The PDK used here is IHP SG13G2 with a modified .lib file: the timing, capacitance and power values were changed, while the .lef, .gds and wire RC files are unchanged. All results below are for the modified .lib, and differ from what the original PDK gives.

**config.mk**
```make
export PLATFORM = ihp-sg13g2
export DESIGN_NAME = rf_wb_arbiter
export DESIGN_NICKNAME = d
export VERILOG_FILES = /design/src/rtl/rf_wb_arbiter_pkg.sv /design/src/rtl/rf_wb_arbiter_rr_arb2.sv /design/src/rtl/rf_wb_arbiter.sv
export SDC_FILE = /design/constraint.sdc
export NUM_CORES = 1
export LEC_CHECK = 0
export BUFFER_PORTS_ARGS = -buffer_cell sg13g2_buf_1
export CAP_MARGIN = 10
export CORE_MARGIN = 20
export CORE_UTILIZATION = 46
export DETAILED_ROUTE_END_ITERATION = 10
export LIB_FILES = /design/modified/sg13g2_stdcell_typ_1p20V_25C.lib
export PLACE_DENSITY = 0.78
export REMOVE_ABC_BUFFERS = 1
export SLEW_MARGIN = 25
export SYNTH_ARGS = -nofsm -noshare
export SYNTH_HDL_FRONTEND = slang
export SYNTH_HIERARCHICAL = 1
export SYNTH_SLANG_ARGS = --single-unit
```
**constraint.sdc**
```tcl
create_clock -name clk -period 1.5 [get_ports clk]
set_clock_uncertainty 0.15 [all_clocks]
set_input_delay 0.075 -clock clk [delete_from_list [all_inputs] [get_ports clk]]
set_output_delay 0.075 -clock clk [all_outputs]
set_load 0.02 [all_outputs]
```
**src/rtl/rf_wb_arbiter_pkg.sv**
```systemverilog
// Shared widths and types for the register-file write-back arbiter.
package rf_wb_arbiter_pkg;

  localparam int RF_DATA_W = 16;
  localparam int RF_ADDR_W = 2;
  localparam int RF_NREGS  = 1 << RF_ADDR_W;

  typedef struct packed {
    logic                 valid;
    logic [RF_ADDR_W-1:0] addr;
    logic [RF_DATA_W-1:0] data;
  } pend_wr_t;

  typedef enum logic {
    SLOT_EMPTY = 1'b0,
    SLOT_PEND  = 1'b1
  } slot_state_t;

endpackage

```
**src/rtl/rf_wb_arbiter_rr_arb2.sv**
```systemverilog
// Two-way round-robin arbiter; the pointer only moves when a grant is taken.
module rr_arb2 (
  input  logic       clk,
  input  logic       reset_n,
  input  logic [1:0] req,
  input  logic       accept,
  output logic [1:0] gnt
);

  logic favour1;

  always_comb begin
    gnt = 2'b00;
    unique case (req)
      2'b01:   gnt = 2'b01;
      2'b10:   gnt = 2'b10;
      2'b11:   gnt = favour1 ? 2'b10 : 2'b01;
      default: gnt = 2'b00;
    endcase
  end

  // The requester just served loses priority to the other one.
  always_ff @(posedge clk or negedge reset_n) begin
    if (!reset_n) begin
      favour1 <= 1'b0;
    end else if (accept) begin
      favour1 <= gnt[0];
    end
  end

endmodule

```
**src/rtl/rf_wb_arbiter.sv**
```systemverilog
// Arbitrates two write requesters into one register-file write port through a single pending slot.
// Optional RF_WB_BYPASS_EN adds read-port forwarding of the pending write.
module rf_wb_arbiter
  import rf_wb_arbiter_pkg::*;
#(
  parameter int DATA_W = RF_DATA_W,
  parameter int ADDR_W = RF_ADDR_W
) (
  input  logic                     clk,
  input  logic                     reset_n,
`ifdef RF_WB_BYPASS_EN
  input  logic [ADDR_W-1:0]        rd_addr1,
  input  logic [ADDR_W-1:0]        rd_addr2,
  input  logic [DATA_W-1:0]        rf_data1,
  input  logic [DATA_W-1:0]        rf_data2,
  output logic [DATA_W-1:0]        byp_data1,
  output logic [DATA_W-1:0]        byp_data2,
`endif
  input  logic                     req0_valid,
  input  logic [ADDR_W-1:0]        req0_addr,
  input  logic [DATA_W-1:0]        req0_data,
  output logic                     req0_ready,
  input  logic                     req1_valid,
  input  logic [ADDR_W-1:0]        req1_addr,
  input  logic [DATA_W-1:0]        req1_data,
  output logic                     req1_ready,
  input  logic                     rf_hold,
  output logic                     rf_write,
  output logic [ADDR_W-1:0]        rf_addr3,
  output logic [DATA_W-1:0]        rf_data3,
  output logic [(1<<ADDR_W)-1:0]   busy_mask
);

  slot_state_t       state, state_next;
  logic [ADDR_W-1:0] pa;
  logic [DATA_W-1:0] pd;
  logic              pv;
  logic              slot_free;
  logic              accept;
  logic [1:0]        gnt;

  assign pv       = (state == SLOT_PEND);
  assign rf_write = pv && !rf_hold;
  assign rf_addr3 = pa;
  assign rf_data3 = pd;

  // Reset gates the grant so ready stays low while reset_n is held.
  assign slot_free = reset_n && !(pv && rf_hold);

  rr_arb2 u_arb (
    .clk     (clk),
    .reset_n (reset_n),
    .req     ({req1_valid, req0_valid} & {2{slot_free}}),
    .accept  (accept),
    .gnt     (gnt)
  );

  assign accept     = |gnt;
  assign req0_ready = gnt[0];
  assign req1_ready = gnt[1];

  always_comb begin
    state_next = state;
    if (accept) begin
      state_next = SLOT_PEND;
    end else if (rf_write) begin
      state_next = SLOT_EMPTY;
    end
  end

  always_ff @(posedge clk or negedge reset_n) begin
    if (!reset_n) begin
      state <= SLOT_EMPTY;
    end else begin
      state <= state_next;
    end
  end

  always_ff @(posedge clk or negedge reset_n) begin
    if (!reset_n) begin
      pa <= '0;
      pd <= '0;
    end else if (accept) begin
      pa <= gnt[1] ? req1_addr : req0_addr;
      pd <= gnt[1] ? req1_data : req0_data;
    end
  end

  always_comb begin
    busy_mask = '0;
    if (pv) begin
      busy_mask[pa] = 1'b1;
    end
  end

`ifdef RF_WB_BYPASS_EN
  assign byp_data1 = (pv && (pa == rd_addr1)) ? pd : rf_data1;
  assign byp_data2 = (pv && (pa == rd_addr2)) ? pd : rf_data2;
`endif

endmodule

```
**ihp-sg13g2_excerpts/config.mk**
```make
# Some lines of ihp-sg13g2/config.mk
# The design's config.mk overrides what is set with ?=.
export DONT_USE_CELLS += \
sg13g2_lgcp_1 \
sg13g2_sighold \
sg13g2_slgcp_1 \
sg13g2_dfrbp_2
export MIN_ROUTING_LAYER    ?= Metal2
export MAX_ROUTING_LAYER    ?= Metal5
```
**ihp-sg13g2_excerpts/tech.lef**
```lef
# Some lines of ihp-sg13g2/lef/sg13g2_tech.lef
LAYER Metal2
  TYPE ROUTING ;
  DIRECTION VERTICAL ;
  PITCH 0.48 ;
  WIDTH 0.20 ;
END Metal2
LAYER Metal3
  TYPE ROUTING ;
  DIRECTION HORIZONTAL ;
  PITCH 0.42 ;
  WIDTH 0.20 ;
END Metal3
LAYER Metal4
  TYPE ROUTING ;
  DIRECTION VERTICAL ;
  PITCH 0.48 ;
  WIDTH 0.20 ;
END Metal4
LAYER Metal5
  TYPE ROUTING ;
  DIRECTION HORIZONTAL ;
  PITCH 0.42 ;
  WIDTH 0.20 ;
END Metal5
# Some lines of ihp-sg13g2/lef/sg13g2_stdcell.lef
SITE CoreSite
  CLASS CORE ;
  SIZE 0.48 BY 3.78 ;
END CoreSite
```
**ihp-sg13g2_excerpts/setRC.tcl**
```tcl
# Some lines of ihp-sg13g2/setRC.tcl
# kohm/um and pF/um, for estimates until the routed wires are extracted.
set_layer_rc -layer Metal2 -resistance 2.53519E-03 -capacitance 1.69121E-04
set_layer_rc -layer Metal3 -resistance 1.54329E-03 -capacitance 1.82832E-04
set_layer_rc -layer Metal4 -resistance 6.31424E-04 -capacitance 1.66454E-04
set_layer_rc -layer Metal5 -resistance 6.84051E-04 -capacitance 8.57431E-05
set_wire_rc -signal -resistance 2.07259E-03 -capacitance 1.73072E-04
set_wire_rc -clock -resistance 2.48603E-03 -capacitance 1.44812E-04
```
**ihp-sg13g2_excerpts/modified/cells.lib**
```liberty
/* modified .lib: these are not the original PDK's values */
/* An excerpt, not the whole library; the values are the modified ones that the flow read. It holds,
   for a selection of cell families, the type with the most total area after synthesis (run 1). It
   also covers part of the worst setup path after synthesis (run 1). Delay tables are given for some
   arcs of that path, cut to the rows and columns near its slews and loads. Of an arc's conditions,
   only those that set its delay on the path are kept. Further tables are examples, with their first
   few index points only. Other cells, attributes and tables are omitted. */
/* /design/modified/sg13g2_stdcell_typ_1p20V_25C.lib (modified) */
library (sg13g2_stdcell_typ_1p20V_25C) {
  delay_model : table_lookup;
  capacitive_load_unit (1,pf);
  leakage_power_unit : "1pW";
  time_unit : "1ns";
  voltage_unit : "1V";
  nom_voltage : 1.2;
  power_lut_template (POWER_7x7ds1) {
    variable_1 : input_transition_time;
    variable_2 : total_output_net_capacitance;
  }
  lu_table_template (TIMING_DELAY_7x7ds1) {
    variable_1 : input_net_transition;
    variable_2 : total_output_net_capacitance;
  }
  power_lut_template (passive_POWER_7x1ds1) {
    variable_1 : input_transition_time;
  }
  cell (sg13g2_and3_1) {
    area : 12.7008;
    cell_leakage_power : 134.929;
    pin (X) {
      direction : "output";
      function : "(A*B*C)";
      max_capacitance : 0.3;
      timing () {
        related_pin : "C";
        timing_sense : positive_unate;
        timing_type : combinational;
        cell_rise (TIMING_DELAY_7x7ds1) {
          index_1 ("0.0186, 0.0966, 0.174");
          index_2 ("0.001, 0.0234");
          values ( \
            "0.0761948, 0.13196", \
            "0.09768, 0.153928", \
            "0.113056, 0.170384" \
          );
        }
      }
    }
    pin (A) {
      direction : "input";
      capacitance : 0.00245965;
    }
    pin (B) {
      direction : "input";
      capacitance : 0.00243898;
    }
    pin (C) {
      direction : "input";
      capacitance : 0.00244681;
    }
  }
  cell (sg13g2_buf_16) {
    area : 45.36;
    cell_leakage_power : 1468.51;
    pin (X) {
      direction : "output";
      function : "A";
      max_capacitance : 4.8;
      timing () {
        related_pin : "A";
        timing_sense : positive_unate;
        timing_type : combinational;
        cell_rise (TIMING_DELAY_7x7ds1) {
          index_1 ("0.0186, 0.0966, 0.174, 0.3294, 0.6408, 1.263");
          index_2 ("0.001, 0.3744");
          values ( \
            "0.0671635, 0.15593", \
            "0.112332, 0.202531", \
            "0.141631, 0.23425", \
            "0.184238, 0.281965", \
            "0.242796, 0.352804", \
            "0.321413, 0.45053" \
          );
        }
      }
      internal_power () {
        related_pin : "A";
        rise_power (POWER_7x7ds1) {
          index_1 ("0.0186, 0.0966");
          index_2 ("0.001, 0.3744, 0.624");
          values ( \
            "0.0461459, 0.0513527, 0.0516998", \
            "0.0454203, 0.0490343, 0.0502337" \
          );
        }
      }
    }
    pin (A) {
      direction : "input";
      capacitance : 0.0161974;
    }
  }
  cell (sg13g2_dfrbpq_1) {
    area : 48.9888;
    cell_leakage_power : 377.782;
    pin (Q) {
      direction : "output";
      function : "IQ";
      max_capacitance : 0.3;
      timing () {
        related_pin : "CLK";
        timing_sense : non_unate;
        timing_type : rising_edge;
        cell_fall (TIMING_DELAY_7x7ds1) {
          index_1 ("0.0186, 0.0966, 0.174");
          index_2 ("0.001, 0.0234");
          values ( \
            "0.106457, 0.144291", \
            "0.132407, 0.170329", \
            "0.149852, 0.187754" \
          );
        }
      }
    }
    pin (CLK) {
      direction : "input";
      capacitance : 0.00296356;
      internal_power () {
        rise_power (passive_POWER_7x1ds1) {
          index_1 ("0.0186, 0.0966, 0.174");
          values ( \
            "0.0124829, 0.0120464, 0.0120762" \
          );
        }
      }
    }
    pin (D) {
      direction : "input";
      capacitance : 0.00151899;
    }
    pin (RESET_B) {
      direction : "input";
      capacitance : 0.00544273;
    }
    ff (IQ,IQN) {
      clear : "RESET_B'";
      clocked_on : "CLK";
      next_state : "D";
    }
  }
  cell (sg13g2_inv_1) {
    area : 5.4432;
    cell_leakage_power : 69.9336;
    pin (Y) {
      direction : "output";
      function : "!(A)";
      max_capacitance : 0.3;
      timing () {
        related_pin : "A";
        timing_sense : negative_unate;
        timing_type : combinational;
        cell_rise (TIMING_DELAY_7x7ds1) {
          index_1 ("0.0186, 0.0966, 0.174");
          index_2 ("0.001, 0.0234, 0.039");
          values ( \
            "0.0228268, 0.0942356, 0.142232", \
            "0.0442151, 0.141391, 0.1913", \
            "0.0548998, 0.178743, 0.234473" \
          );
        }
      }
    }
    pin (A) {
      direction : "input";
      capacitance : 0.00220794;
    }
  }
  cell (sg13g2_mux2_1) {
    area : 18.144;
    cell_leakage_power : 266.046;
    pin (X) {
      direction : "output";
      function : "(!S*A0)+(S*A1)";
      max_capacitance : 0.3;
      timing () {
        related_pin : "S";
        timing_sense : negative_unate;
        timing_type : combinational;
        when : "(A0 * !A1)";
        cell_fall (TIMING_DELAY_7x7ds1) {
          index_1 ("0.0186, 0.0966");
          index_2 ("0.001, 0.0234, 0.039");
          values ( \
            "0.127518, 0.188309, 0.221546", \
            "0.158233, 0.218957, 0.252306" \
          );
        }
      }
      internal_power () {
        related_pin : "S";
        rise_power (POWER_7x7ds1) {
          index_1 ("0.0186, 0.0966");
          index_2 ("0.001, 0.0234, 0.039");
          values ( \
            "0.00889523, 0.00926822, 0.00929517", \
            "0.00880572, 0.0091598, 0.00921703" \
          );
        }
      }
    }
    pin (A0) {
      direction : "input";
      capacitance : 0.00247469;
    }
    pin (A1) {
      direction : "input";
      capacitance : 0.0025673;
    }
    pin (S) {
      direction : "input";
      capacitance : 0.00449478;
    }
  }
  cell (sg13g2_nand2_1) {
    area : 7.2576;
    pin (Y) {
      direction : "output";
      function : "!(A*B)";
      max_capacitance : 0.3;
      timing () {
        related_pin : "A";
        timing_sense : negative_unate;
        timing_type : combinational;
        cell_rise (TIMING_DELAY_7x7ds1) {
          index_1 ("0.0186, 0.0966, 0.174");
          index_2 ("0.001, 0.0234");
          values ( \
            "0.0195375, 0.0746999", \
            "0.0375868, 0.111381", \
            "0.0465942, 0.140445" \
          );
        }
      }
    }
    pin (A) {
      direction : "input";
      capacitance : 0.00274163;
    }
    pin (B) {
      direction : "input";
      capacitance : 0.00282921;
    }
  }
  cell (sg13g2_nand2b_1) {
    area : 9.072;
    cell_leakage_power : 123.473;
    pin (Y) {
      direction : "output";
      function : "!(!A_N*B)";
      max_capacitance : 0.3;
    }
    pin (A_N) {
      direction : "input";
      capacitance : 0.00213007;
    }
    pin (B) {
      direction : "input";
      capacitance : 0.0028741;
    }
  }
  cell (sg13g2_nor2b_1) {
    area : 9.072;
    cell_leakage_power : 89.878;
    pin (Y) {
      direction : "output";
      function : "!(A+!B_N)";
      max_capacitance : 0.3;
      timing () {
        related_pin : "B_N";
        timing_sense : positive_unate;
        timing_type : combinational;
        cell_rise (TIMING_DELAY_7x7ds1) {
          index_1 ("0.0186, 0.0966");
          index_2 ("0.0234, 0.039, 0.0648");
          values ( \
            "0.258063, 0.372102, 0.56053", \
            "0.300971, 0.415361, 0.603979" \
          );
        }
      }
    }
    pin (A) {
      direction : "input";
      capacitance : 0.00292348;
    }
    pin (B_N) {
      direction : "input";
      capacitance : 0.00226593;
    }
  }
  cell (sg13g2_o21ai_1) {
    area : 9.072;
    cell_leakage_power : 159.566;
    pin (Y) {
      direction : "output";
      function : "!((A1+A2)*B1)";
      max_capacitance : 0.3;
      timing () {
        related_pin : "A1";
        timing_sense : negative_unate;
        timing_type : combinational;
        cell_rise (TIMING_DELAY_7x7ds1) {
          index_1 ("0.0186, 0.0966");
          index_2 ("0.001, 0.0234");
          values ( \
            "0.0741941, 0.248226", \
            "0.105837, 0.284196" \
          );
        }
      }
    }
    pin (A1) {
      direction : "input";
      capacitance : 0.00242752;
    }
    pin (A2) {
      direction : "input";
      capacitance : 0.00240523;
    }
    pin (B1) {
      direction : "input";
      capacitance : 0.00231093;
    }
  }
  cell (sg13g2_or2_2) {
    area : 10.8864;
    cell_leakage_power : 208.468;
    pin (X) {
      direction : "output";
      function : "(A+B)";
      max_capacitance : 0.6;
      timing () {
        related_pin : "A";
        timing_sense : positive_unate;
        timing_type : combinational;
        cell_rise (TIMING_DELAY_7x7ds1) {
          index_1 ("0.0186, 0.0966, 0.174");
          index_2 ("0.001, 0.0468, 0.078");
          values ( \
            "0.04727, 0.0981128, 0.129107", \
            "0.0767666, 0.128155, 0.159137", \
            "0.0969164, 0.149826, 0.180757" \
          );
        }
      }
    }
    pin (A) {
      direction : "input";
      capacitance : 0.00228416;
    }
    pin (B) {
      direction : "input";
      capacitance : 0.00212378;
    }
  }
}
```
(results with the modified .lib)
-- Word level (Yosys, flattened, before mapping)
Index checks and enable logic that the tools add are counted.
- input bits: 41
- output and inout bits: 25
- bits in registers: 20
- logic and storage cells: 27
- bitwise operators: 1
- eq/ne operators: 3
- magnitude comparators: 2
- reduce and logical (&&, ||, !) cells: 8
- multiplexer cells: 9
- operator list (kind ; number):
    $mux W16 ; 1
    $pmux W2 S3 ; 1
    $eq A2 B2 Y1 const B ; 2
    $logic_and A1 B1 Y1 ; 4
    $mux W2 ; 2
    $mux W4 ; 1
    $lt A2 B3 Y1 const B ; 1
    $mux W1 ; 3
    $and A2 B2 Y2 ; 1
    $demux W1 S2 ; 1
    $eq A2 B1 Y1 const B ; 1
    $ge A2 B1 Y1 const B ; 1
    $logic_not A1 Y1 ; 2
    $reduce_bool A2 Y1 ; 1
    $reduce_or A2 Y1 ; 1

-- Logic depth before layout (Yosys ltp)
Gate-level depths: netlist (run 1).
- depth in word-level cells: 8
- gate-level depth with buffers: 9
- gate-level depth less buffers: 7

-- Hierarchy
Netlist (run 1), hierarchy kept.
- by module, submodules not included (module ; instances ; sequential area each (µm²) ; area an instance (µm²) ; cells each):
    rf_wb_arbiter ; 1 ; 930.8 ; 1857.9 ; 72
    rr_arb2 ; 1 ; 49.0 ; 110.7 ; 8

-- Least setup slack after synthesis (run 1)
OpenSTA, ideal clock, no wires.
- path kind: reg2reg
- start: register state, in the netlist pv
- end: register pd[10], in the netlist rf_data3[10]
- library setup time: 0.083 ns
- stages on the path, launching flop included: 8
- period minus slack after synthesis: 1.393 ns
- slack: 0.107 ns
- required time: 1.267 ns
- path buffers: 2
- arrival time: 1.159 ns
- path through: dfrbpq_1 -> nand2_1 -> and3_1 -> nor2b_1 -> buf_16 -> buf_16 -> mux2_1 -> mux2_1
- cells in the longest elaborated chain, start to end: 7
- elaborated cells on any way between the ends: 10
- those cells by class: eq/ne (3); mux (2); bitwise (1); reduce/logical (4)
- ends and longest elaborated chain (element ; RTL line ; text):
    from (decl) ; rf_wb_arbiter.sv:34 ; slot_state_t state, state_next;
    from (signal assigned) ; rf_wb_arbiter.sv:75 ; state <= state_next;
    $logic_and A1 B1 Y1 (*) ; rf_wb_arbiter.sv:48 ; assign slot_free = reset_n && !(pv && rf_hold);
    $logic_not A1 Y1 (*) ; rf_wb_arbiter.sv:48 ;
    $logic_and A1 B1 Y1 (*) ; rf_wb_arbiter.sv:48 ;
    $and A2 B2 Y2 (*) ; rf_wb_arbiter.sv:53 ; .req ({req1_valid, req0_valid} & {2{slot_free}}),
    $eq A2 B2 Y1 / $eq A2 B1 Y1 (equally long branches) ; rf_wb_arbiter_rr_arb2.sv:14 ; unique case (req)
    $pmux W2 S3 (*) ; rf_wb_arbiter_rr_arb2.sv:14 ;
    named net req0_ready ; rf_wb_arbiter.sv:22 ; output logic req0_ready,
    $reduce_or A2 Y1 (*) ; rf_wb_arbiter.sv:58 ; assign accept = |gnt;
    to (signal assigned) ; rf_wb_arbiter.sv:85 ; pd <= gnt[1] ? req1_data : req0_data;
    to (decl) ; rf_wb_arbiter.sv:36 ; logic [DATA_W-1:0] pd;
The timed path passes the listed nets; every way through them passes the cells marked *.
A chain may end at the register's enable or synchronous reset.

-- Final worst setup path (run 1)
- start: register state, in the netlist pv
- end: output req1_ready
- cells in the longest elaborated chain, start to end: 6
- elaborated cells on any way between the ends: 8
- those cells by class: eq/ne (3); mux (1); bitwise (1); reduce/logical (3)
- ends and longest elaborated chain (element ; RTL line ; text):
    $logic_and A1 B1 Y1 (*) ; rf_wb_arbiter.sv:48 ;
    $logic_not A1 Y1 (*) ; rf_wb_arbiter.sv:48 ;
    $logic_and A1 B1 Y1 (*) ; rf_wb_arbiter.sv:48 ;
    $and A2 B2 Y2 (*) ; rf_wb_arbiter.sv:53 ;
    $eq A2 B2 Y1 / $eq A2 B1 Y1 (equally long branches) ; rf_wb_arbiter_rr_arb2.sv:14 ;
    $pmux W2 S3 (*) ; rf_wb_arbiter_rr_arb2.sv:14 ;
    to (decl) ; rf_wb_arbiter.sv:26 ; output logic req1_ready,
Every way passes the cells marked *; elsewhere a longest branch is shown, timed or not.

-- Use of the excerpt's cells after synthesis (run 1)
- cells by type (library cell ; number ; total area (µm²)):
    dfrbpq_1 ; 20 ; 979.8
    mux2_1 ; 27 ; 489.9
    buf_16 ; 2 ; 90.7
    and3_1 ; 3 ; 38.1
    nand2b_1 ; 3 ; 27.2
    nor2b_1 ; 3 ; 27.2
    nand2_1 ; 2 ; 14.5
    inv_1 ; 2 ; 10.9
    or2_2 ; 1 ; 10.9
    o21ai_1 ; 1 ; 9.1
    other types (5) ; 16 ; 270.3
    total ; 80 ; 1968.6

-- Cell delays on the worst setup path before layout (run 1)
OpenSTA, ideal clock, no wires.
- path kind: reg2reg
- launch clock arrival: 0.0000 ns
- arc by arc (library cell ; timing arc ; edge in and out ; input slew (ns) ; load (pF) ; arc delay (ns)):
    dfrbpq_1 ; CLK->Q ; rise->fall ; 0.0000 ; 0.0096 ; 0.1147
    nand2_1 ; A->Y ; fall->rise ; 0.0270 ; 0.0080 ; 0.0393
    and3_1 ; C->X ; rise->rise ; 0.0375 ; 0.0081 ; 0.0990
    nor2b_1 ; B_N->Y ; rise->rise ; 0.0380 ; 0.0365 ; 0.3644
    buf_16 ; A->X ; rise->rise ; 0.3972 ; 0.0572 ; 0.2121
    buf_16 ; A->X ; rise->rise ; 0.0534 ; 0.0430 ; 0.0974
    mux2_1 ; S->X ; rise->fall ; 0.0314 ; 0.0024 ; 0.1365
    mux2_1 ; A0->X ; fall->fall ; 0.0315 ; 0.0015 ; 0.0958
- arrival time: 1.1592 ns
- required time: 1.2666 ns
- slack: 0.1074 ns

(results with the modified .lib)
==> flow_metrics.env, run 1 <==
export IMPL_ys_seq_area_share_pct=49.8
export IMPL_grt_start_max_net_pins=9
export IMPL_h_tree_depth=2
export IMPL_cts_tree="built"
export IMPL_muxShareOfSynthArea_pct=34.0
export IMPL_drcViolationCount=0
export IMPL_place_area_sq_um=2360
export IMPL_grt_usage_pct=7.06
export IMPL_dp_cells=149
export IMPL_place_congestion=0.591
export IMPL_wl_per_cell_um=28.4
export IMPL_synth_compound_area_share_pct=0.461
export IMPL_antenna_cells=0
export IMPL_die_w_um=105
export IMPL_use_metal3_pct=8.96
export IMPL_via_per_inst=5.16
export IMPL_critical_path_required_ps=1270
export IMPL_worst_setup_path_start_kind="flop"
export IMPL_drive_above_1_share_pct=9.84
export IMPL_antenna_found_initial=0
export IMPL_min_period_ps=1320
export IMPL_leakagePower_nw=87.1
export IMPL_status="complete, no violations"
export IMPL_metal4_usage_pct=0
export IMPL_hold_viol=0
export IMPL_yosysWarnings=4
export IMPL_fmax_mhz=758
export IMPL_grt_use_metal2_pct=20.9
export IMPL_drv_fanout=0
export IMPL_root_buffer="buf_2"
export IMPL_final_nets=236
export IMPL_critical_path_endpoint_type="output port"
export IMPL_io_pins=66
export IMPL_antenna_left=0
export IMPL_fin_area_sq_um=3060
export IMPL_grt_pass1_wl_mm=8.09
export IMPL_cts_buffer_depth=2
export IMPL_synth_simple_area_share_pct=8.20
export IMPL_drv_cap=0
export IMPL_busiest_layer="Metal2"
export IMPL_peakVddDrop_uv=3400
export IMPL_synth_comb_area_leader="multiplexers"
export IMPL_drt_first_pass_iters=4
export IMPL_initial_core_util_pct=50.2
export IMPL_syn_cell_area_sq_um=1970
export IMPL_hp_class="primary input to flop"
export IMPL_coreArea_sq_um=3920
export IMPL_syn_to_final_growth_pct=55.3
export IMPL_fin_crit_sh_pct=88.0
export IMPL_die_area_sq_um=11100
export IMPL_synth_seq_cells=20
export IMPL_dp_hpwl_mm=3.93
export IMPL_powerDensity_nw_per_um2=523
export IMPL_drtIter0Drc=54
export IMPL_arrival_ps=1090
export IMPL_crit_fanout=7
export IMPL_clock_sinks=20
export IMPL_die_h_um=105
export IMPL_crit_type="flop to output port"
export IMPL_cts_clk_slew_worst_paths_ps=70
export IMPL_cts_buffers=5
export IMPL_synth_distinct_cells=15
export IMPL_portBuffers=65
export IMPL_num_rows=16
export IMPL_insertion_delay_ps=220
export IMPL_drv_slew=0
export IMPL_relSlewSlack_pct=88.6
export IMPL_tightest_slew_ps=286
export IMPL_wl_mm=5.48
export IMPL_final_cells=193
export IMPL_synth_xor_area_share_pct=0
export IMPL_gr_total_overflow=0
export IMPL_syn_inst=80
export IMPL_rsz0062_at_grt="no"
export IMPL_nWellTaps=0
export IMPL_grt_pass1_vias=1069
export IMPL_synth_avg_cell_area_sq_um=24.6
export IMPL_dr_total_vias=995
export IMPL_setup_viol=0
export IMPL_cts_setup_buffers=0
==> where the power goes <==
part	switching [mW]	internal (mW)	total, mW
combinational	0.209	0.218	0.427
sequential	0.0447	0.977	1.02
clock	0.108	0.0417	0.150
==> area by class of cell <==
class	count	area, sq um
sequential	20	980
timing repair buffer	112	1180
fill	148	862
inverter	2	10.9
multi-input combinational	54	844
clock buffer	5	45.4
==> final timing paths <==
kind / startpoint / endpoint / slack [ps] / cells after the start
max in group asynchronous: reset_n / rf_data3[0] / 770 / 2
min in group asynchronous: reset_n / rf_addr3[0] / 90 / 2
worst min-delay path: req1_valid / u_arb/favour1 / 40 / 4
worst max register to register: pv / rf_data3[11] / 250 / 6
worst max-delay path: pv / req1_ready / 180 / 6
worst min register to register: u_arb/favour1 / u_arb/favour1 / 90 / 2
==> through the flow <==
step | setup slack, ps | power (mW) | hold slack [ps] | util, % | setup TNS [ps]
detailed placement | 98.3 | 1.41 | 71.9 | 60.3 | 0
floorplan | -259 | 1.29 | -8.06 | - | -4700
finish | 181 | 1.60 | 38.3 | 78.0 | 0
global route | 53.2 | 1.67 | 45.7 | 78.0 | 0
global placement | 187 | 1.40 | 71.3 | 60.3 | 0
CTS | 60.5 | 1.60 | 21.3 | 77.7 | 0
==> registers in the layout, indices dropped and copies added (netlist names) <==
register / cells
rf_data3: 16
u_arb/favour1: 1
rf_addr3: 2
pv: 1
==> layout by cell type, fill, tap and decap left out, drive strengths merged <==
cell type and n:
dlygate4sd3 39, nor2 1, nand2 2, dfrbpq 20
or2 1, nand2b 3, inv 2, nor3 1
mux2 36, buf 78, o21ai 1, nor2b 3
and2 3, and3 3
==> critical path, stage by stage (launching register included) <==
cell	delay, ps
dfrbpq_1	150
nand2_1	80
and3_1	90
nand2b_1	40
and2_1	130
buf_2	200
buf_1	180
==> cell usage after synthesis, drive strengths merged <==
master   n  area (sq um)
nand2    2          14.5
inv      2          10.9
nor2     1          7.26
buf      4           138
nor2b    3          27.2
mux2    36           670
nand2b   3          27.2
or2      1          10.9
dfrbpq  20           980
and3     3          38.1
o21ai    1          9.07
nor3     1          9.07
and2     3          27.2
==> metal layers <==
metal | routed length [um] | part of all wire, %
Metal5 | 0 | 0
Metal4 | 117 | 2.1
Metal3 | 2090 | 38
Metal2 | 3280 | 60
==> what timing repair did <==
action                                 in CTS  in global routing
resized for setup                           1                  3
endpoints found under the hold margin      21                  0
setup endpoints to repair                   1                  2
hold buffers                               39                  0
==> logic make-up (layout without fill, tap and decap cells) <==
kind of cell	Yosys count	after routing
muxes	36	36
DFF	20	20
and+or+nand+nor	17	17
buffers and inverters	6	119
AOI/OAI and AO/OA	1	1
Power figures use the tool's default switching activity.
==> run 2, diff against run 1 <==
BUFFER_PORTS_ARGS = -buffer_cell sg13g2_buf_2   (was -buffer_cell sg13g2_buf_1)
(results with the modified .lib)
==> run 2 against run 1 <==
Design area is 3.6% higher. Global-route usage grew 0.13 points. Register-to-register slack lost 30 ps. Worst hold slack worse by 27 ps. Cell count is the same. Clock-buffer cell count did not move. Routed wire length is 1.7% higher. Sequential power about the same. Sequential cell count unchanged.
==> flow_metrics.env, run 2 (synthesized netlist as in run 1, its figures left out) <==
export IMPL_wl_per_cell_um=28.9
export IMPL_fin_area_sq_um=3170
export IMPL_cts_buffers=5
export IMPL_startpoint="req1_valid"
export IMPL_setup_viol=0
export IMPL_via_per_inst=5.20
export IMPL_p_clk_share_pct=9.6
export IMPL_cts_setup_buffers=0
export IMPL_status="complete, no violations"
export IMPL_critical_path_endpoint_type="output port"
export IMPL_fin_crit_sh_pct=93.0
export IMPL_finalSetupTns_ps=0
export IMPL_antenna_found_initial=0
export IMPL_most_common_layout_cells="buf_2, dlygate4sd3_1, mux2_1"
export IMPL_die_h_um=105
export IMPL_grt_pass1_wl_mm=8.07
export IMPL_regArea_sq_um=980
export IMPL_gr_total_overflow=0
export IMPL_critical_path_required_ps=1270
export IMPL_wl_mm=5.57
export IMPL_regToRegStartpoint="pv"
export IMPL_post_place_ws_ps=187
export IMPL_tightest_slew_ps=292
export IMPL_swShare_pct=22.7
export IMPL_insertion_delay_ps=240
export IMPL_rsz0062_at_grt="no"
export IMPL_drt_first_pass_iters=4
export IMPL_finalPower_mw=1.63
export IMPL_hold_start="reset_n"
export IMPL_crit_fanout=6
export IMPL_cpMostUsedCell="buf_2"
export IMPL_hp_class="primary input to flop"
export IMPL_grt_usage_pct=7.20
export IMPL_p_seq_share_pct=62.8
export IMPL_cpPeakStageDelay_ps=430
export IMPL_grt_pass1_vias=1089
export IMPL_cts_buffer_depth=2
export IMPL_final_nets=236
export IMPL_antenna_cells=0
export IMPL_arrival_ps=1170
export IMPL_h_tree_depth=2
export IMPL_dr_total_vias=1003
export IMPL_coreArea_sq_um=3920
export IMPL_crit_type="primary input to output port"
export IMPL_grt_start_max_net_pins=9
export IMPL_layout_commonest_cell="buf_2"
export IMPL_cts_clk_slew_worst_paths_ps=80
export IMPL_drive_above_1_share_pct=43.0
export IMPL_drv_cap=0
export IMPL_worst_setup_path_start_kind="primary input"
export IMPL_drcViolationCount=0
export IMPL_worst_slack_ps=105
export IMPL_drv_fanout=0
export IMPL_dp_cells=149
export IMPL_nFillCells=146
export IMPL_cts_tree="built"
export IMPL_p_int_mw=1.26
export IMPL_power_switching_mw=0.370
export IMPL_path_cells="dlygate4sd3_1 -> buf_2 -> and3_1 -> and2_1 -> nor2b_1 -> buf_2 -> buf_2"
export IMPL_slowest_stage="dlygate4sd3_1"
export IMPL_portBuffers=65
export IMPL_peakVddDrop_uv=3130
export IMPL_io_pins=66
export IMPL_root_buffer="buf_2"
export IMPL_largest_reg_flops=16
export IMPL_leakagePower_nw=82.8
export IMPL_drv_slew=0
export IMPL_syn_to_final_growth_pct=60.8
export IMPL_relSlewSlack_pct=88.4
export IMPL_powerDensity_nw_per_um2=515
export IMPL_multi_input_area_sq_um=840
export IMPL_min_period_ps=1400
export IMPL_initial_core_util_pct=50.2
export IMPL_hold_viol=0
export IMPL_final_cells=193
export IMPL_dp_hpwl_mm=3.99
export IMPL_place_area_sq_um=2480
export IMPL_num_rows=16
export IMPL_die_area_sq_um=11100
export IMPL_fmax_mhz=717
export IMPL_nWellTaps=0
export IMPL_die_w_um=105
export IMPL_place_congestion=0.580
export IMPL_clock_sinks=20
export IMPL_drtIter0Drc=70
export IMPL_combPwrFrac_pct=27.7
export IMPL_antenna_left=0
-- run 2: cell count changes in the layout (fill, tap and decap cells not counted) --
cell     previous run  this run
buf_2               7        73
buf_1              70         5
buf_4               1         0
nor2b_1             2         3
nor2b_2             1         0
-- run 2: worst paths after layout --
path,slack (ps),cells past startpoint,end
worst min register to register,100,2,u_arb/favour1
worst min-delay path,10,4,u_arb/favour1
min in group asynchronous,110,2,rf_data3[6]
worst max register to register,220,7,rf_data3[14]
max in group asynchronous,720,3,rf_data3[3]
worst max-delay path,100,7,req0_ready
-- run 2: power groups by stage --
stage          Clock [mW]  Combinational (mW)  Sequential (mW)
2_1_floorplan           0               0.197             1.09
3_3_place_gp            0               0.391             1.03
3_5_place_dp            0               0.402             1.03
4_1_cts             0.156               0.445             1.02
5_1_grt             0.178               0.482             1.03
6_report            0.156               0.451             1.02
-- run 2: metrics by stage --
step | hold WS [ps] | utilization (%)
floorplan | -8.06 | -
CTS | 15.1 | 80.7
finish | 11.6 | 80.8
detailed placement | 76.1 | 63.3
global placement | 68.7 | 63.3
global route | 5.99 | 80.8
-- run 2: critical path, delay by kind of cell --
kind,cells,cell delay [ps]
buffers and inverters,4,860
AND/OR/NAND/NOR,3,230
-- run 2: final cells by class --
cell class,count,share of cell area [%]
Multi-Input combinational cell,54,26.5
Timing Repair Buffer,112,40.7
Inverter,2,0.344
Sequential cell,20,30.9
Clock buffer,5,1.43
-- run 2: what timing repair did --
item,4_1_cts,5_1_grt
endpoints found under the setup margin,0,2
hold buffers,39,0
gates resized for setup,0,2
hold endpoints to repair,20,0
-- run 2: routing by layer --
layer / vias to the layer above / GRT usage [%] / wire [um]
Metal4: 0 / 0 / 122
Metal1: 523 / - / -
Metal2: 462 / 20.6 / 3170
Metal3: 18 / 9.69 / 2280
Metal5: - / 0 / 0
==> run 3, diff against run 2 <==
CORE_UTILIZATION = 47   (was 46)
CTS_BUF_LIST = sg13g2_buf_8   (was not set)
PLACE_DENSITY = 0.8   (was 0.78)
(results with the modified .lib)
==> run 3 against run 2 <==
Worst hold slack improved by 0.54 ps. Sequential power is essentially flat. Setup slack improved by 70 ps. Design area shrank 7.6%. Cell count decreased by 10%. Die area shrank 1.3%. Critical path type is now flop to output port. Largest cell class is now flip-flops and latches. Global-route usage decreased by 1.1 points.
==> flow_metrics.env, run 3 (synthesized netlist as in run 1, its figures left out) <==
export IMPL_status="complete, no violations"
export IMPL_cts_setup_buffers=0
export IMPL_swShare_pct=21.5
export IMPL_min_delay_path_depth=4
export IMPL_cts_clk_slew_worst_paths_ps=30
export IMPL_cts_buffer_depth=2
export IMPL_leakagePower_nw=95.3
export IMPL_p_clk_share_pct=16.6
export IMPL_powerDensity_nw_per_um2=594
export IMPL_reg2reg_depth=7
export IMPL_r2r_end="rf_data3[14]"
export IMPL_antenna_cells=0
export IMPL_power_switching_mw=0.373
export IMPL_arrival_ps=1100
export IMPL_min_period_ps=1320
export IMPL_antenna_found_initial=0
export IMPL_wl_mm=4.73
export IMPL_drv_slew=0
export IMPL_grt_pass1_vias=957
export IMPL_root_buffer="buf_8"
export IMPL_drt_first_pass_iters=3
export IMPL_hold_viol=0
export IMPL_insertion_delay_ps=170
export IMPL_combPwrFrac_pct=24.2
export IMPL_metal3_length_mm=2.09
export IMPL_io_pins=66
export IMPL_h_tree_depth=2
export IMPL_critical_path_endpoint_type="output port"
export IMPL_drv_fanout=0
export IMPL_critical_path_required_ps=1270
export IMPL_p_int_mw=1.36
export IMPL_metal2_length_mm=2.60
export IMPL_drcViolationCount=0
export IMPL_hold_start="req0_valid"
export IMPL_num_rows=16
export IMPL_via_per_inst=5.05
export IMPL_rsz0062_at_grt="no"
export IMPL_regToRegStartpoint="pv"
export IMPL_cts_buffers=5
export IMPL_antenna_left=0
export IMPL_die_area_sq_um=11000
export IMPL_clock_sinks=20
export IMPL_tightest_slew_ps=301
export IMPL_fmax_mhz=755
export IMPL_wl_metal4_um=32
export IMPL_die_h_um=105
export IMPL_wl_per_cell_um=27.3
export IMPL_coreArea_sq_um=3890
export IMPL_fin_crit_sh_pct=88.3
export IMPL_nWellTaps=0
export IMPL_grt_start_max_net_pins=9
export IMPL_drtIter0Drc=32
export IMPL_portBuffers=65
export IMPL_drv_cap=0
export IMPL_hold_end="u_arb/favour1"
export IMPL_finalPower_mw=1.74
export IMPL_grt_usage_pct=6.06
export IMPL_drive_above_1_share_pct=48.0
export IMPL_dp_hpwl_mm=3.76
export IMPL_r2r_slack_ps=200
export IMPL_final_nets=216
export IMPL_initial_core_util_pct=50.6
export IMPL_gr_total_overflow=0
export IMPL_die_w_um=105
export IMPL_dr_total_vias=873
export IMPL_setup_viol=0
export IMPL_grt_pass1_wl_mm=6.92
export IMPL_p_seq_share_pct=59.2
export IMPL_worst_setup_path_start_kind="flop"
export IMPL_most_common_layout_cells="buf_2, mux2_1, dfrbpq_1"
export IMPL_crit_fanout=8
export IMPL_place_congestion=0.550
export IMPL_cts_tree="built"
export IMPL_hp_class="primary input to flop"
export IMPL_whs_ps=12.1
export IMPL_syn_to_final_growth_pct=48.7
export IMPL_layout_commonest_cell="buf_2"
export IMPL_largest_reg_flops=16
export IMPL_relSlewSlack_pct=88.0
export IMPL_peakVddDrop_uv=4830
export IMPL_crit_type="flop to output port"
==> run 3: worst max path at each step <==
stage,start,endpoint,slack [ps],cells past startpoint
5_1_grt,pv,req0_ready,90,7
3_3_place_gp,rf_hold,rf_data3[12],210,7
4_1_cts,pv,req0_ready,160,6
2_1_floorplan,pv,rf_addr3[0],-260,5
6_report,pv,req0_ready,180,6
3_5_place_dp,rf_hold,rf_data3[14],160,8
==> run 3: area by class of cell <==
type | count | area [sq um]
Clock buffer | 5 | 118
Fill cell | 151 | 963
Inverter | 2 | 10.9
Multi-Input combinational cell | 54 | 840
Sequential cell | 20 | 980
Timing Repair Buffer | 92 | 978
==> run 3: power groups by stage <==
stage	registers [mW]	logic [mW]	clock network [mW]
floorplan	1.09	0.197	0
global placement	1.03	0.395	0
detailed placement	1.04	0.403	0
CTS	1.03	0.426	0.294
global route	1.04	0.455	0.312
finish	1.03	0.420	0.289
==> run 3: timing repair <==
item | CTS | global route
gates resized for setup | 0 | 0
hold buffers | 19 | 0
endpoints found under the hold margin | 19 | 0
==> run 3: critical path, stage by stage, from the launching register on <==
cell and delay (ps):
dfrbpq_1 130, nand2_1 40, and3_1 110, nor2b_1 180, buf_8 140, buf_2 160, buf_2 160
==> run 3: per-layer routing <==
| layer | part of all wire (%) | vias to the layer above | track usage (%) |
|---|---|---|---|
| Metal5 | 0 | - | 0 |
| Metal4 | 0.68 | 0 | 0 |
| Metal3 | 44 | 6 | 9.10 |
| Metal2 | 55 | 383 | 16.1 |
| Metal1 | - | 484 | - |
==> run 3: metrics by stage <==
stage / cell area [sq um] / utilization (%) / cells / setup TNS [ps] / setup slack (ps)
finish: 2930 / 75.2 / 173 / 0 / 175
global route: 2930 / 75.2 / 173 / 0 / 85.9
CTS: 2930 / 75.2 / 173 / 0 / 159
detailed placement: 2500 / 64.2 / 149 / 0 / 164
global placement: 2500 / 64.2 / 149 / 0 / 210
floorplan: 1830 / - / 76 / -4700 / -259
